`src/rtl/kw_ram_1rws_stream_ctrl_if.sv`:
```
// +-----------------------------------------------------------------------------+
// | kw_ram_1rws_stream_ctrl_if                                                  |
// | Request, response and RAM pin bundle for kw_ram_1rws_stream_ctrl.           |
// | Optional: KW_RAM_1RWS_STREAM_CTRL_WACK_EN adds rsp_is_write.                |
// | Revision: 1.0                                                               |
// +-----------------------------------------------------------------------------+
`timescale 1ns/1ps
`default_nettype none

interface kw_ram_1rws_stream_ctrl_if #(
    parameter int DATA_WIDTH = 256,
    parameter int ADDR_WIDTH = 5
);
    logic                  req_valid;
    logic                  req_ready;
    logic                  req_we;
    logic [ADDR_WIDTH-1:0] req_addr;
    logic [DATA_WIDTH-1:0] req_wdata;

    logic                  rsp_valid;
    logic                  rsp_ready;
    logic [DATA_WIDTH-1:0] rsp_rdata;
`ifdef KW_RAM_1RWS_STREAM_CTRL_WACK_EN
    logic                  rsp_is_write;
`endif

    logic                  ram_cs_n;
    logic                  ram_we_n;
    logic [ADDR_WIDTH-1:0] ram_addr;
    logic [DATA_WIDTH-1:0] ram_wdata;
    logic [DATA_WIDTH-1:0] ram_rdata;

    // Controller side
    modport slave (
        input  req_valid, req_we, req_addr, req_wdata, rsp_ready, ram_rdata,
        output req_ready, rsp_valid, rsp_rdata, ram_cs_n, ram_we_n, ram_addr, ram_wdata
`ifdef KW_RAM_1RWS_STREAM_CTRL_WACK_EN
        , output rsp_is_write
`endif
    );

    // Requester / consumer / RAM side
    modport master (
        output req_valid, req_we, req_addr, req_wdata, rsp_ready, ram_rdata,
        input  req_ready, rsp_valid, rsp_rdata, ram_cs_n, ram_we_n, ram_addr, ram_wdata
`ifdef KW_RAM_1RWS_STREAM_CTRL_WACK_EN
        , input rsp_is_write
`endif
    );
endinterface

`default_nettype wire

```
`src/rtl/kw_ram_1rws_stream_ctrl.sv`:
```
// +-----------------------------------------------------------------------------+
// | kw_ram_1rws_stream_ctrl                                                     |
// | Valid/ready front end for a 1RW DFF RAM with a credit-protected response    |
// | FIFO. Optional: KW_RAM_1RWS_STREAM_CTRL_WACK_EN (write acknowledgements).   |
// | Revision: 1.0                                                               |
// +-----------------------------------------------------------------------------+
`timescale 1ns/1ps
`default_nettype none

module kw_ram_1rws_stream_ctrl #(
    parameter int DATA_WIDTH = 256,
    parameter int DEPTH      = 32,
    parameter int RSP_DEPTH  = 4
) (
    input  wire logic                 clock,
    input  wire logic                 reset_n,
    kw_ram_1rws_stream_ctrl_if.slave  bus
);
    localparam int ADDR_WIDTH = $clog2(DEPTH);
    localparam int PTR_W      = $clog2(RSP_DEPTH);
    localparam int USED_W     = $clog2(RSP_DEPTH + 1);

    localparam logic [USED_W-1:0] CREDITS  = USED_W'(RSP_DEPTH);
    localparam logic [USED_W-1:0] USED_ONE = USED_W'(1);
    localparam logic [PTR_W:0]    PTR_ONE  = (PTR_W + 1)'(1);

    logic                  accept;
    logic                  take_credit;
    logic                  pop;
    logic                  push;
    logic                  fifo_full;
    logic                  fifo_empty;
    logic [USED_W-1:0]     used;
    logic                  rd_pend;
    logic [PTR_W:0]        wr_ptr;
    logic [PTR_W:0]        rd_ptr;
    logic [PTR_W-1:0]      wr_idx;
    logic [PTR_W-1:0]      rd_idx;
    logic [ADDR_WIDTH-1:0] req_addr;
    logic [DATA_WIDTH-1:0] push_data;
    logic [DATA_WIDTH-1:0] fifo_data [RSP_DEPTH];

    assign req_addr      = bus.req_addr;

    // Credits gate both request types, so a full FIFO stalls writes too.
    assign bus.req_ready = reset_n && (used < CREDITS);
    assign accept        = bus.req_valid && bus.req_ready;

    assign bus.ram_cs_n  = !accept;
    assign bus.ram_we_n  = !(accept && bus.req_we);
    assign bus.ram_addr  = req_addr;
    assign bus.ram_wdata = bus.req_wdata;

    assign wr_idx     = wr_ptr[PTR_W-1:0];
    assign rd_idx     = rd_ptr[PTR_W-1:0];
    assign fifo_empty = (wr_ptr == rd_ptr);
    assign fifo_full  = (wr_ptr[PTR_W] != rd_ptr[PTR_W]) && (wr_idx == rd_idx);

    assign pop           = bus.rsp_valid && bus.rsp_ready;
    assign push          = rd_pend;
    assign bus.rsp_valid = !fifo_empty;
    assign bus.rsp_rdata = fifo_empty ? '0 : fifo_data[rd_idx];

`ifdef KW_RAM_1RWS_STREAM_CTRL_WACK_EN
    logic pend_is_write;
    logic fifo_is_write [RSP_DEPTH];

    assign take_credit      = accept;
    assign push_data        = pend_is_write ? '0 : bus.ram_rdata;
    assign bus.rsp_is_write = fifo_empty ? 1'b0 : fifo_is_write[rd_idx];

    always_ff @(posedge clock or negedge reset_n) begin
        if (!reset_n) begin
            pend_is_write <= 1'b0;
        end else begin
            pend_is_write <= accept && bus.req_we;
        end
    end

    always_ff @(posedge clock) begin
        if (push) begin
            fifo_is_write[wr_idx] <= pend_is_write;
        end
    end
`else
    assign take_credit = accept && !bus.req_we;
    assign push_data   = bus.ram_rdata;
`endif

    // Credit counter: accepted-but-unpopped responses, including in-flight reads.
    always_ff @(posedge clock or negedge reset_n) begin
        if (!reset_n) begin
            used <= '0;
        end else if (take_credit && !pop) begin
            used <= used + USED_ONE;
        end else if (!take_credit && pop) begin
            used <= used - USED_ONE;
        end
    end

    // ram_rdata is valid exactly one cycle after the access that earns a credit.
    always_ff @(posedge clock or negedge reset_n) begin
        if (!reset_n) begin
            rd_pend <= 1'b0;
        end else begin
            rd_pend <= take_credit;
        end
    end

    always_ff @(posedge clock or negedge reset_n) begin
        if (!reset_n) begin
            wr_ptr <= '0;
            rd_ptr <= '0;
        end else begin
            if (push) begin
                wr_ptr <= wr_ptr + PTR_ONE;
            end
            if (pop) begin
                rd_ptr <= rd_ptr + PTR_ONE;
            end
        end
    end

    // Storage is not reset; the head is masked to zero while the FIFO is empty.
    always_ff @(posedge clock) begin
        if (push) begin
            fifo_data[wr_idx] <= push_data;
        end
    end

`ifndef SYNTHESIS
    a_no_overflow: assert property (@(posedge clock) disable iff (!reset_n) !(push && fifo_full));
`endif

endmodule

`default_nettype wire

```
`src/flat_wrapper.sv`:
```
// flat-port wrapper written by rule: the top's interface ports become plain ports
module kw_ram_1rws_stream_ctrl_flat 
#(
    parameter int DATA_WIDTH = 256,
    parameter int DEPTH      = 32,
    parameter int RSP_DEPTH  = 4
)
  (clock, reset_n, bus_req_valid, bus_req_we, bus_req_addr, bus_req_wdata, bus_rsp_ready, bus_ram_rdata, bus_req_ready, bus_rsp_valid, bus_rsp_rdata, bus_ram_cs_n, bus_ram_we_n, bus_ram_addr, bus_ram_wdata);
  kw_ram_1rws_stream_ctrl_if #(.DATA_WIDTH(DATA_WIDTH)) bus_i ();
  input  wire logic clock;
  input  wire logic reset_n;
  input wire logic [$bits(bus_i.req_valid)-1:0] bus_req_valid;
  input wire logic [$bits(bus_i.req_we)-1:0] bus_req_we;
  input wire logic [$bits(bus_i.req_addr)-1:0] bus_req_addr;
  input wire logic [$bits(bus_i.req_wdata)-1:0] bus_req_wdata;
  input wire logic [$bits(bus_i.rsp_ready)-1:0] bus_rsp_ready;
  input wire logic [$bits(bus_i.ram_rdata)-1:0] bus_ram_rdata;
  output wire logic [$bits(bus_i.req_ready)-1:0] bus_req_ready;
  output wire logic [$bits(bus_i.rsp_valid)-1:0] bus_rsp_valid;
  output wire logic [$bits(bus_i.rsp_rdata)-1:0] bus_rsp_rdata;
  output wire logic [$bits(bus_i.ram_cs_n)-1:0] bus_ram_cs_n;
  output wire logic [$bits(bus_i.ram_we_n)-1:0] bus_ram_we_n;
  output wire logic [$bits(bus_i.ram_addr)-1:0] bus_ram_addr;
  output wire logic [$bits(bus_i.ram_wdata)-1:0] bus_ram_wdata;
  assign bus_i.req_valid = bus_req_valid;
  assign bus_i.req_we = bus_req_we;
  assign bus_i.req_addr = bus_req_addr;
  assign bus_i.req_wdata = bus_req_wdata;
  assign bus_i.rsp_ready = bus_rsp_ready;
  assign bus_i.ram_rdata = bus_ram_rdata;
  assign bus_req_ready = bus_i.req_ready;
  assign bus_rsp_valid = bus_i.rsp_valid;
  assign bus_rsp_rdata = bus_i.rsp_rdata;
  assign bus_ram_cs_n = bus_i.ram_cs_n;
  assign bus_ram_we_n = bus_i.ram_we_n;
  assign bus_ram_addr = bus_i.ram_addr;
  assign bus_ram_wdata = bus_i.ram_wdata;
  kw_ram_1rws_stream_ctrl #(.DATA_WIDTH(DATA_WIDTH), .DEPTH(DEPTH), .RSP_DEPTH(RSP_DEPTH)) u_core (.clock(clock), .reset_n(reset_n), .bus(bus_i));
endmodule
```
`config.mk`:
```
export PLATFORM = ihp-sg13g2
export DESIGN_NAME = kw_ram_1rws_stream_ctrl_flat
export DESIGN_NICKNAME = d
export VERILOG_FILES = /design/src/rtl/kw_ram_1rws_stream_ctrl_if.sv /design/src/rtl/kw_ram_1rws_stream_ctrl.sv /design/src/flat_wrapper.sv
export SDC_FILE = /design/constraint.sdc
export NUM_CORES = 1
export LEC_CHECK = 0
export BUFFER_PORTS_ARGS = -buffer_cell sg13g2_buf_2
export CAP_MARGIN = 0
export CORE_ASPECT_RATIO = 1.4
export CORE_MARGIN = 24
export CORE_UTILIZATION = 50
export CTS_BUF_LIST = sg13g2_buf_4 sg13g2_buf_8 sg13g2_buf_16
export DETAILED_ROUTE_END_ITERATION = 8
export PLACE_DENSITY = 0.83
export SYNTH_ARGS = -nofsm -noshare
export SYNTH_HDL_FRONTEND = slang
export SYNTH_SLANG_ARGS = --single-unit
```
`constraint.sdc`:
```
create_clock -name clock -period 2.6 [get_ports clock]
set_clock_uncertainty 0.1 [all_clocks]
set_input_delay 0.52 -clock clock [delete_from_list [all_inputs] [get_ports clock]]
set_output_delay 0.52 -clock clock [all_outputs]
set_load 0.01 [all_outputs]
```
==> results.sh, run 1 <==
export IMPL_status="complete, but fails checks"
export IMPL_violated_checks="max-fanout violations"
export IMPL_layout_drive_gt1_share_pct=17.07
export IMPL_drt_wl_total_um=202800
export IMPL_firstDrtPassIters=5
export IMPL_core_area_um2=171100
export IMPL_tritoncts="done"
export IMPL_h_tree_level_count=5
export IMPL_syn_inst=3083
export IMPL_synth_yosys_seq_area_share_pct=58.62
export IMPL_clock_sinks=1034
export IMPL_critical_setup_path_class="flip-flop to primary output"
export IMPL_holdPathStages=1
export IMPL_post_drt_wl_per_cell_um=43.38
export IMPL_timing_final_max_slew_violations=0
export IMPL_maximum_number_of_pins_on_one_net_before_global_route_repair=17
export IMPL_overflow=0
export IMPL_initial_standard_cell_utilization_of_the_core_pct=50.51
export IMPL_total_routing_resource_utilization_after_global_routing_pct=11.97
export IMPL_post_synth_instance_area_um2=86420
export IMPL_place_congestion=0.6176
export IMPL_max_stage_delay_ns=0.32
export IMPL_max_slew_margin_rel_pct=82.13
export IMPL_cp_start_kind="flip-flop"
export IMPL_netlist_top_cell_by_area="sg13g2_dfrbpq_1"
export IMPL_worstSetupEndpointType="primary output"
export IMPL_most_prevalent_standard_cell_on_the_critical_path="sg13g2_buf_2"
export IMPL_period_minus_slack_ns=2.419
export IMPL_fin_hold_ws_ns=0.1939
export IMPL_slew_at_the_pin_closest_to_its_max_slew_limit_ns=0.4481
export IMPL_path_clk_slew_ns=0.03
export IMPL_pins_over_their_fanout_limit=1
export IMPL_clock_root_buffer="sg13g2_buf_16"
export IMPL_min_from="u_core.rd_ptr[2]"
export IMPL_ys_warn_count=1
export IMPL_cts_hold_repair_buffers=0
export IMPL_crit_path_cell_trace="buf_8, buf_2, buf_2, mux4_1, and2_1, buf_2"
export IMPL_clock_fmax_ghz=0.4134
export IMPL_post_synth_top_area_fraction_pct=58.62
export IMPL_p_leak_uw=5.033
export IMPL_number_of_design_rule_violations_left_after_detail_routing=0
export IMPL_tapCellCount=0
export IMPL_setup_violations_final=0
export IMPL_min_to="u_core.rd_ptr[2]"
export IMPL_routed_via_count=27957
export IMPL_drt_vias_per_instance=5.979
export IMPL_power_density_nw_per_um2=619.8
export IMPL_clock_buffers_created_by_tritoncts=179
export IMPL_pin_count=1043
export IMPL_antenna_violations_before_repair=3
export IMPL_yosys_top_cells_area="sg13g2_dfrbpq_1, sg13g2_mux2_1, sg13g2_mux4_1"
export IMPL_drv_max_cap_violation_count=0
export IMPL_min_path_type="flip-flop to flip-flop"
export IMPL_hold_viol=0
export IMPL_worst_ir_drop_vdd_mv=11.77
export IMPL_r2r_slack_ns=0.81
export IMPL_fin_tns_setup_ns=0
export IMPL_syn_mean_instance_area_um2=28.03
export IMPL_diodes=0
export IMPL_rr_startpoint="u_core.wr_ptr[0]"
export IMPL_antenna_violation_net_count_after_detailed_routing=0
export IMPL_clk_path_buf_depth=4
export IMPL_core_rowCount=129
export IMPL_layout_worst_path_cycle_share_pct=93.04
export IMPL_drt_first_iter_violations=1446
export IMPL_worst_r2r_path_depth=6
export IMPL_synth_cell_types=24
export IMPL_clock_latency_of_the_later_clocked_register_in_the_worst_skew_pair_ns=0.41
export IMPL_die_w_um=399.4
export IMPL_port_buffers=520
export IMPL_worst_path_max_delay_cell="sg13g2_mux4_1"
export IMPL_grt_pass1_wl_um=282300
export IMPL_largest_fanout_on_the_critical_path=7
export IMPL_ys_ff_latch=1034
export IMPL_first_global_vias=30758
export IMPL_nNetsFinal=5197
export IMPL_die_area_um2=215600
export IMPL_crit_required_ns=1.98
export IMPL_chipHeight_um=539.9
export IMPL_layout_area_overhead_vs_synth_pct=21.42
export IMPL_dp_hpwl_um=164000
export IMPL_ff_to_ff_end="u_core.fifo_data[1][232]"
export IMPL_unrepaired_setup_endpoints_after_global_routing="no"
export IMPL_timing_critical_path_arrival_ns=1.80
-- worst max-delay path by stage --
stage | startpoint | to | slack (ns) | cells past startpoint
2_1_floorplan | u_core.rd_ptr[0] | bus_rsp_rdata[100] | 1.07 | 5
3_3_place_gp | u_core.rd_ptr[0] | bus_rsp_rdata[98] | 0.46 | 6
3_5_place_dp | u_core.rd_ptr[0] | bus_rsp_rdata[98] | 0.44 | 6
4_1_cts | u_core.rd_ptr[1] | bus_rsp_rdata[205] | 0.0008 | 7
5_1_grt | u_core.rd_ptr[0] | bus_rsp_rdata[182] | 0.003 | 6
6_report | u_core.rd_ptr[0] | bus_rsp_rdata[52] | 0.18 | 6
-- placed cells by master, fill, tap and decap left out, types with 4 or more instances in the layout --
cell type | netlist | final
sg13g2_buf_2 | 83 | 597
sg13g2_and2_1 | 257 | 257
sg13g2_buf_4 | 64 | 12
sg13g2_buf_1 | 289 | 248
sg13g2_mux4_1 | 256 | 256
sg13g2_mux2_1 | 1024 | 1024
sg13g2_nand2_1 | 4 | 4
sg13g2_buf_8 | 39 | 6
sg13g2_nand3_1 | 5 | 5
sg13g2_tiehi | 1 | 1024
sg13g2_buf_16 | 0 | 182
sg13g2_xnor2_1 | 11 | 11
sg13g2_dfrbpq_1 | 1034 | 1034
-- synth_stat cells --
cell type	instances
sg13g2_o21ai_1	1
sg13g2_nor2_1	1
sg13g2_buf_4	64
sg13g2_nand3_1	5
sg13g2_xor2_1	1
sg13g2_inv_1	1
sg13g2_nor2b_1	1
sg13g2_and2_1	257
sg13g2_a22oi_1	1
sg13g2_buf_2	83
sg13g2_nand3b_1	2
sg13g2_nor3_1	2
sg13g2_mux4_1	256
sg13g2_a21oi_1	1
sg13g2_buf_8	39
sg13g2_tiehi	1
sg13g2_xnor2_1	11
sg13g2_mux2_1	1024
sg13g2_buf_1	289
sg13g2_or2_1	2
sg13g2_nand2_1	4
sg13g2_dfrbpq_1	1034
sg13g2_inv_2	1
sg13g2_nand4_1	2
-- metrics by stage --
stage	total power (uW)	area (um2)	instances	setup WS, ns	util [%]
after floorplan	42800	93840	4106	1.066	-
after global placement	49580	96580	4493	0.4555	56.45
after detailed placement	49930	96580	4493	0.4421	56.45
after CTS	65230	104900	4675	0.0008167	61.30
after global routing	67380	104900	4676	0.003393	61.33
final	65040	104900	4676	0.1810	61.33
-- worst max-delay path: cells and delay by family (launching register included) --
kind                   cells  cell delay, ns
multiplexers               1            0.32
buffers and inverters      4            0.69
AND/OR/NAND/NOR            1            0.10
flip-flops                 1            0.26
-- state kept, by name, summed over array words and instances, names as in the netlist --
register and count:
u_core.push 1, u_core.used 3, u_core.rd_ptr 3, u_core.wr_ptr 3
u_core.fifo_data 1024
-- kinds of logic after synthesis --
family	after synthesis	synth area share (%)
mux	1280	32.79
flops	1034	58.62
buf+inv	477	5.453
simple gates	276	2.900
xor+xnor	12	0.2016
compound gates	3	0.03355
other cells	1	0.008398
-- final cells by class --
class                   count  area (um2)
fillers                  7672       66170
repair buffers            863        7532
inverters                   2       12.70
multi-input cells        1571       31040
flip-flops and latches   1034       50650
tie cells                1024        7432
clock buffers             182        8256
-- timing repair --
item	in CTS	in global routing
setup buffers	0	1
setup endpoints to repair	73	100
endpoints found under the hold margin	0	0
resized for setup	17	18
pin swaps	0	1
-- power breakdown --
group          total (uW)  switching (uW)  internal [uW]
sequential          30900            2060          28900
combinational       19000            8060          10900
clock               15100            4950          10200
-- layer usage --
| metal | wire [um] | up-vias | global-route usage, % |
|---|---|---|---|
| Metal1 | - | 14185 | - |
| Metal2 | 99300 | 13014 | 26.81 |
| Metal3 | 94040 | 738 | 19.99 |
| Metal4 | 9394 | 20 | 1.901 |
| Metal5 | 103 | - | 0 |
No activity file was read; power rests on OpenSTA's default activity.
==> run 2: changes to the inputs <==
--- a/config.mk
+++ b/config.mk
@@ -5,6 +5,7 @@
 export SDC_FILE = /design/constraint.sdc
 export NUM_CORES = 1
 export LEC_CHECK = 0
+export ABC_AREA = 1
 export BUFFER_PORTS_ARGS = -buffer_cell sg13g2_buf_2
 export CAP_MARGIN = 0
 export CORE_ASPECT_RATIO = 1.4
==> run 2 against run 1 <==
The run still ends with max-fanout violations unresolved. Combinational power up 5%. Die area down 0.20%. Flip-flop and latch count unchanged. Final cell count up 51%. Design area up 1.9%. Sequential share of layout area down 0.88 points. Routed wire length down 5.1%. Setup slack better by 0.038 ns. Maximum frequency up 1.6%. Critical path type unchanged. Highest routed layer unchanged.
==> results.sh, run 2 <==
export IMPL_status="complete, but fails checks"
export IMPL_violated_checks="max-fanout violations"
export IMPL_drt_first_iter_violations=3070
export IMPL_clk_path_buf_depth=4
export IMPL_clock_buffers_created_by_tritoncts=179
export IMPL_clock_latency_of_the_later_clocked_register_in_the_worst_skew_pair_ns=0.40
export IMPL_min_from="u_core.rd_ptr[2]"
export IMPL_yosys_cell_count_top_type="sg13g2_o21ai_1"
export IMPL_worst_r2r_path_depth=5
export IMPL_chipHeight_um=539.3
export IMPL_timing_critical_path_from="u_core.rd_ptr[0]"
export IMPL_number_of_design_rule_violations_left_after_detail_routing=0
export IMPL_worstSetupEndpointType="primary output"
export IMPL_die_w_um=399.0
export IMPL_clock_sinks=1034
export IMPL_place_congestion=0.5784
export IMPL_tritoncts="done"
export IMPL_first_global_vias=40602
export IMPL_post_synth_top_area_fraction_pct=58.75
export IMPL_min_path_type="flip-flop to flip-flop"
export IMPL_synth_yosys_seq_area_share_pct=58.75
export IMPL_synth_compound_gate_area_share_pct=20.50
export IMPL_pins_over_their_fanout_limit=1
export IMPL_p_leak_uw=4.809
export IMPL_synthSimpleGateAreaFrac_pct=11.12
export IMPL_ys_ff_latch=1034
export IMPL_diodes=0
export IMPL_initial_standard_cell_utilization_of_the_core_pct=50.39
export IMPL_pin_count=1043
export IMPL_leading_cell_type_in_the_layout_fill_and_taps_excluded="sg13g2_o21ai_1"
export IMPL_antenna_violations_before_repair=0
export IMPL_critical_setup_path_class="flip-flop to primary output"
export IMPL_overflow=0
export IMPL_slew_at_the_pin_closest_to_its_max_slew_limit_ns=0.7341
export IMPL_ys_warn_count=1
export IMPL_finalWorstSetupSlack_ns=0.2190
export IMPL_place_area_um2=98350
export IMPL_post_synth_instance_area_um2=86220
export IMPL_core_rowCount=129
export IMPL_synth_xor_area_share_pct=0.1347
export IMPL_worst_path_max_delay_cell="sg13g2_dfrbpq_2"
export IMPL_antenna_violation_net_count_after_detailed_routing=0
export IMPL_layout_cell_area_non_filler_um2=106900
export IMPL_totalPowerFinal_uw=69630
export IMPL_crit_required_ns=1.98
export IMPL_commonest_cells_in_the_netlist="sg13g2_o21ai_1, sg13g2_dfrbpq_1, sg13g2_nand2_1"
export IMPL_layout_worst_path_cycle_share_pct=91.58
export IMPL_main_combinational_cell_family_by_area_after_synthesis="compound AO/OA/AOI/OAI gates"
export IMPL_firstDrtPassIters=5
export IMPL_timing_final_max_slew_violations=0
export IMPL_crit_path_cell_trace="buf_8, buf_8, buf_2, buf_4, buf_4, buf_2, o21ai_1, a21oi_1, a221oi_1, nor2_1, buf_2"
export IMPL_h_tree_level_count=5
export IMPL_core_area_um2=171100
export IMPL_maximum_number_of_pins_on_one_net_before_global_route_repair=17
export IMPL_drt_wl_total_um=192500
export IMPL_period_minus_slack_ns=2.381
export IMPL_max_slew_margin_rel_pct=70.72
export IMPL_fillCellCount=8332
export IMPL_clock_root_buffer="sg13g2_buf_16"
export IMPL_grt_pass1_wl_um=290000
export IMPL_largest_register_ffs=1024
export IMPL_rr_startpoint="u_core.wr_ptr[0]"
export IMPL_preCtsSetupSlack_ns=0.3999
export IMPL_routed_via_count=41233
export IMPL_layout_area_overhead_vs_synth_pct=23.96
export IMPL_post_synth_mux_area_share_pct=0
export IMPL_cts_hold_repair_buffers=0
export IMPL_tapCellCount=0
export IMPL_holdPathStages=1
export IMPL_hold_viol=0
export IMPL_max_flop_register="u_core.fifo_data"
export IMPL_power_density_nw_per_um2=651.5
export IMPL_port_buffers=520
export IMPL_cp_start_kind="flip-flop"
export IMPL_footprint_of_the_flip_flops_and_latches_um2=50660
export IMPL_drv_max_cap_violation_count=0
export IMPL_most_prevalent_standard_cell_on_the_critical_path="sg13g2_buf_2"
export IMPL_fin_hold_ws_ns=0.1849
export IMPL_max_stage_delay_ns=0.21
export IMPL_post_drt_wl_per_cell_um=27.23
export IMPL_synth_cell_types=19
export IMPL_syn_inst=5340
export IMPL_most_common_layout_cells="sg13g2_o21ai_1, sg13g2_dfrbpq_1, sg13g2_nand2_1"
export IMPL_total_routing_resource_utilization_after_global_routing_pct=11.28
export IMPL_clock_fmax_ghz=0.4200
export IMPL_fin_tns_setup_ns=0
export IMPL_multi_input_combinational_cell_area_um2=27390
export IMPL_postSynth_topFlopCell="sg13g2_dfrbpq_1"
export IMPL_syn_mean_instance_area_um2=16.15
export IMPL_dp_hpwl_um=150000
export IMPL_drt_vias_per_instance=5.831
export IMPL_nNetsFinal=7592
export IMPL_netlist_top_cell_by_area="sg13g2_dfrbpq_1"
export IMPL_largest_fanout_on_the_critical_path=8
export IMPL_yosys_top_cells_area="sg13g2_dfrbpq_1, sg13g2_o21ai_1, sg13g2_nand2_1"
export IMPL_worst_ir_drop_vdd_mv=16.70
export IMPL_layout_drive_gt1_share_pct=12.26
export IMPL_path_clk_slew_ns=0.02
export IMPL_die_area_um2=215200
export IMPL_setup_violations_final=0
export IMPL_timing_critical_path_arrival_ns=1.76
run 2: timing repair:
| action | CTS | global route |
|---|---|---|
| setup buffers | 1 | 0 |
| resized for setup | 25 | 80 |
| setup endpoints to repair | 115 | 212 |
| pin swaps | 1 | 0 |
run 2: area by class of cell:
cell class / count / area share, %
repair buffers: 1195 / 9.641
inverters: 520 / 2.652
multi-input cells: 3116 / 25.63
clock buffers: 182 / 7.725
tie cells: 1024 / 6.954
flip-flops and latches: 1034 / 47.40
run 2: metal layers:
layer	up-vias	track usage (%)	routed length, um	part of all wire (%)
Metal5	-	0	109	0.057
Metal4	10	0.5529	9442	4.9
Metal3	1382	17.11	81310	42
Metal2	19002	28.66	101700	53
Metal1	20839	-	-	-
run 2: path summary, 6_finish.rpt:
path,to,slack (ns)
max in group asynchronous,u_core.wr_ptr[0],1.91
max,bus_rsp_rdata[78],0.22
min in group asynchronous,u_core.used[0],0.24
max reg2reg,u_core.fifo_data[1][40],0.77
min reg2reg,u_core.rd_ptr[2],0.18
min,u_core.rd_ptr[2],0.18
run 2: critical path, delay by kind of cell, from the launching register on:
kind | cells | cell delay, ns
buffers and inverters | 7 | 0.81
flip-flops | 1 | 0.21
AO/OA/AOI/OAI | 3 | 0.22
AND/OR/NAND/NOR | 1 | 0.10
run 2: logic make-up (layout without fill, tap and decap cells):
| kind of cell | after synthesis | in the layout |
|---|---|---|
| XOR/XNOR | 8 | 8 |
| AND/OR/NAND/NOR | 1313 | 1313 |
| flip-flops | 1034 | 1034 |
| AO/OA/AOI/OAI | 1795 | 1795 |
| other | 1 | 1024 |
| buffers and inverters | 1189 | 1897 |
run 2: through the flow:
step,cells,utilization (%)
after floorplan,6363,-
after global placement,6886,57.48
after detailed placement,6888,57.48
after CTS,7071,62.34
after global routing,7071,62.46
final,7071,62.46
run 2: power breakdown:
| group | switching, uW | internal, uW |
|---|---|---|
| Clock | 4910 | 10200 |
| Sequential | 2820 | 31700 |
| Combinational | 12100 | 7900 |
==> run 3: changes to the inputs <==
--- a/config.mk
+++ b/config.mk
@@ -10,10 +10,12 @@
 export CAP_MARGIN = 0
 export CORE_ASPECT_RATIO = 1.4
 export CORE_MARGIN = 24
-export CORE_UTILIZATION = 50
+export CORE_UTILIZATION = 30
 export CTS_BUF_LIST = sg13g2_buf_4 sg13g2_buf_8 sg13g2_buf_16
+export CTS_CLUSTER_DIAMETER = 150
 export DETAILED_ROUTE_END_ITERATION = 8
-export PLACE_DENSITY = 0.83
+export PLACE_DENSITY = 0.57
+export RECOVER_POWER = 100
 export SYNTH_ARGS = -nofsm -noshare
 export SYNTH_HDL_FRONTEND = slang
 export SYNTH_SLANG_ARGS = --single-unit
==> run 3 against run 2 <==
Largest power group unchanged. Critical path type unchanged. Combinational power barely moved. Die area increased by 59%. The run still ends with max-fanout violations unresolved. First-iteration DRC count shrank 43%.
==> results.sh, run 3 (synthesis gave the netlist of run 2 again) <==
export IMPL_largest_fanout_on_the_critical_path=8
export IMPL_maximum_number_of_pins_on_one_net_before_global_route_repair=17
export IMPL_largest_register_ffs=1024
export IMPL_layout_drive_gt1_share_pct=12.96
export IMPL_max_slew_margin_rel_pct=61.88
export IMPL_clock_root_buffer="sg13g2_buf_16"
export IMPL_core_rowCount=167
export IMPL_pin_count=1043
export IMPL_tritoncts="done"
export IMPL_routed_via_count=39577
export IMPL_power_density_nw_per_um2=649.1
export IMPL_ff_to_ff_end="u_core.fifo_data[1][35]"
export IMPL_worstSetupEndpointType="primary output"
export IMPL_hold_viol=0
export IMPL_rr_startpoint="u_core.wr_ptr[1]"
export IMPL_power_internal_uw=49840
export IMPL_critical_setup_path_class="flip-flop to primary output"
export IMPL_dp_hpwl_um=157500
export IMPL_timing_critical_path_arrival_ns=1.74
export IMPL_place_inst=6896
export IMPL_pwr_share_comb_pct=28.8
export IMPL_post_drt_wl_per_cell_um=27.95
export IMPL_timing_critical_path_to="bus_rsp_rdata[209]"
export IMPL_power_share_switching_pct=28.32
export IMPL_holdPathStages=2
export IMPL_netSwitchingPower_uw=19700
export IMPL_total_routing_resource_utilization_after_global_routing_pct=7.341
export IMPL_place_area_um2=98550
export IMPL_fin_tns_setup_ns=0
export IMPL_antenna_violations_before_repair=2
export IMPL_tapCellCount=0
export IMPL_crit_required_ns=1.98
export IMPL_clock_buffers_created_by_tritoncts=179
export IMPL_h_tree_level_count=5
export IMPL_cp_start_kind="flip-flop"
export IMPL_p_leak_uw=11.78
export IMPL_clk_path_buf_depth=4
export IMPL_final_cells=7083
export IMPL_place_congestion=0.5503
export IMPL_period_minus_slack_ns=2.355
export IMPL_worst_r2r_path_depth=6
export IMPL_layout_worst_path_cycle_share_pct=90.58
export IMPL_drt_first_iter_violations=1741
export IMPL_unrepaired_setup_endpoints_after_global_routing="yes"
export IMPL_die_area_um2=341900
export IMPL_initial_standard_cell_utilization_of_the_core_pct=30.17
export IMPL_fillCellCount=18119
export IMPL_die_w_um=501.1
export IMPL_multi_input_combinational_cell_area_um2=27380
export IMPL_core_area_um2=285700
export IMPL_drt_wl_total_um=198000
export IMPL_number_of_design_rule_violations_left_after_detail_routing=0
export IMPL_r2r_slack_ns=0.59
export IMPL_timing_final_max_slew_violations=0
export IMPL_timing_critical_path_from="u_core.rd_ptr[0]"
export IMPL_pwr_share_seq_pct=49.3
export IMPL_cts_hold_repair_buffers=0
export IMPL_path_clk_slew_ns=0.02
export IMPL_clock_latency_of_the_later_clocked_register_in_the_worst_skew_pair_ns=0.43
export IMPL_worst_ir_drop_vdd_mv=37.78
export IMPL_clock_fmax_ghz=0.4246
export IMPL_drv_max_cap_violation_count=0
export IMPL_setup_violations_final=0
export IMPL_clock_sinks=1034
export IMPL_status="complete, but fails checks"
export IMPL_footprint_of_the_flip_flops_and_latches_um2=50660
export IMPL_firstDrtPassIters=5
export IMPL_pins_over_their_fanout_limit=2
export IMPL_nNetsFinal=7600
export IMPL_preCtsSetupSlack_ns=0.3134
export IMPL_grt_pass1_wl_um=295300
export IMPL_clock_power_share_pct=21.9
export IMPL_drt_vias_per_instance=5.588
export IMPL_layout_cell_area_non_filler_um2=107200
export IMPL_finalWorstSetupSlack_ns=0.2449
export IMPL_chipHeight_um=682.3
export IMPL_first_global_vias=40798
export IMPL_max_flop_register="u_core.fifo_data"
export IMPL_min_path_type="flip-flop to flip-flop"
export IMPL_port_buffers=520
export IMPL_most_common_layout_cells="sg13g2_o21ai_1, sg13g2_nand2_1, sg13g2_dfrbpq_1"
export IMPL_leading_cell_type_in_the_layout_fill_and_taps_excluded="sg13g2_o21ai_1"
export IMPL_layout_area_overhead_vs_synth_pct=24.29
export IMPL_slew_at_the_pin_closest_to_its_max_slew_limit_ns=0.9559
export IMPL_overflow=0
export IMPL_violated_checks="max-fanout violations"
export IMPL_antenna_violation_net_count_after_detailed_routing=0
run 3: cell types whose count changed in the layout (fill, tap and decap cells not counted), moves of 2 or more:
cell / change
sg13g2_antennanp: +2
sg13g2_buf_1: -44
sg13g2_buf_2: +37
sg13g2_buf_4: +11
sg13g2_buf_8: +4
sg13g2_inv_2: +2
run 3: what timing repair did:
| action | CTS | global route |
|---|---|---|
| setup endpoints to repair | 192 | 198 |
| pin swaps | 0 | 3 |
| setup buffers | 0 | 1 |
| resized for setup | 39 | 97 |
run 3: worst min-delay path by stage:
stage	start	to	slack, ns
5_1_grt	bus_ram_rdata[85]	u_core.fifo_data[1][85]	0.05
4_1_cts	bus_ram_rdata[85]	u_core.fifo_data[1][85]	0.03
3_3_place_gp	u_core.fifo_data[1][48]	u_core.fifo_data[1][48]	0.18
3_5_place_dp	u_core.rd_ptr[2]	u_core.rd_ptr[2]	0.18
2_1_floorplan	u_core.rd_ptr[2]	u_core.rd_ptr[2]	0.17
6_report	u_core.fifo_data[1][129]	u_core.fifo_data[1][129]	0.19
run 3: per-stage QoR:
| step | util, % | power, uW | hold WS [ns] |
|---|---|---|---|
| after floorplan | - | 44970 | 0.1656 |
| after global placement | 34.49 | 54130 | 0.1767 |
| after detailed placement | 34.49 | 54520 | 0.1800 |
| after CTS | 37.41 | 70050 | 0.03312 |
| after global routing | 37.50 | 73670 | 0.04626 |
| final | 37.50 | 69550 | 0.1855 |
run 3: worst max-delay path, stage by stage (launching register included):
cell and delay, ns:
sg13g2_dfrbpq_2 0.25, sg13g2_xnor2_1 0.12, sg13g2_nand3_1 0.12, sg13g2_inv_2 0.07
sg13g2_buf_8 0.11, sg13g2_buf_1 0.15, sg13g2_buf_1 0.16, sg13g2_buf_1 0.15
sg13g2_nor2_1 0.07, sg13g2_buf_2 0.11
run 3: routing by layer:
layer / vias up / routed length (um) / GRT usage, %
Metal2: 18222 / 109800 / 18.49
Metal4: 4 / 3487 / 0.1051
Metal3: 510 / 84680 / 11.43
Metal5: - / 57 / 0
Metal1: 20841 / - / -
run 3: power by group through the flow:
| stage | Clock, uW | Combinational [uW] | Sequential, uW |
|---|---|---|---|
| after global placement | 0 | 19800 | 34300 |
| final | 15300 | 20000 | 34300 |
| after CTS | 15500 | 20300 | 34300 |
| after detailed placement | 0 | 20100 | 34400 |
| after floorplan | 0 | 11500 | 33500 |
| after global routing | 16100 | 22800 | 34800 |
run 3: cell type report:
cell class	count	share of cell area, %
antenna	2	0.01016
clock buffer	182	7.684
clock inverter	2	0.01185
inverter	520	2.646
multi-input combinational	3116	25.55
sequential	1034	47.27
tie	1024	6.935
timing repair buffer	1203	9.888
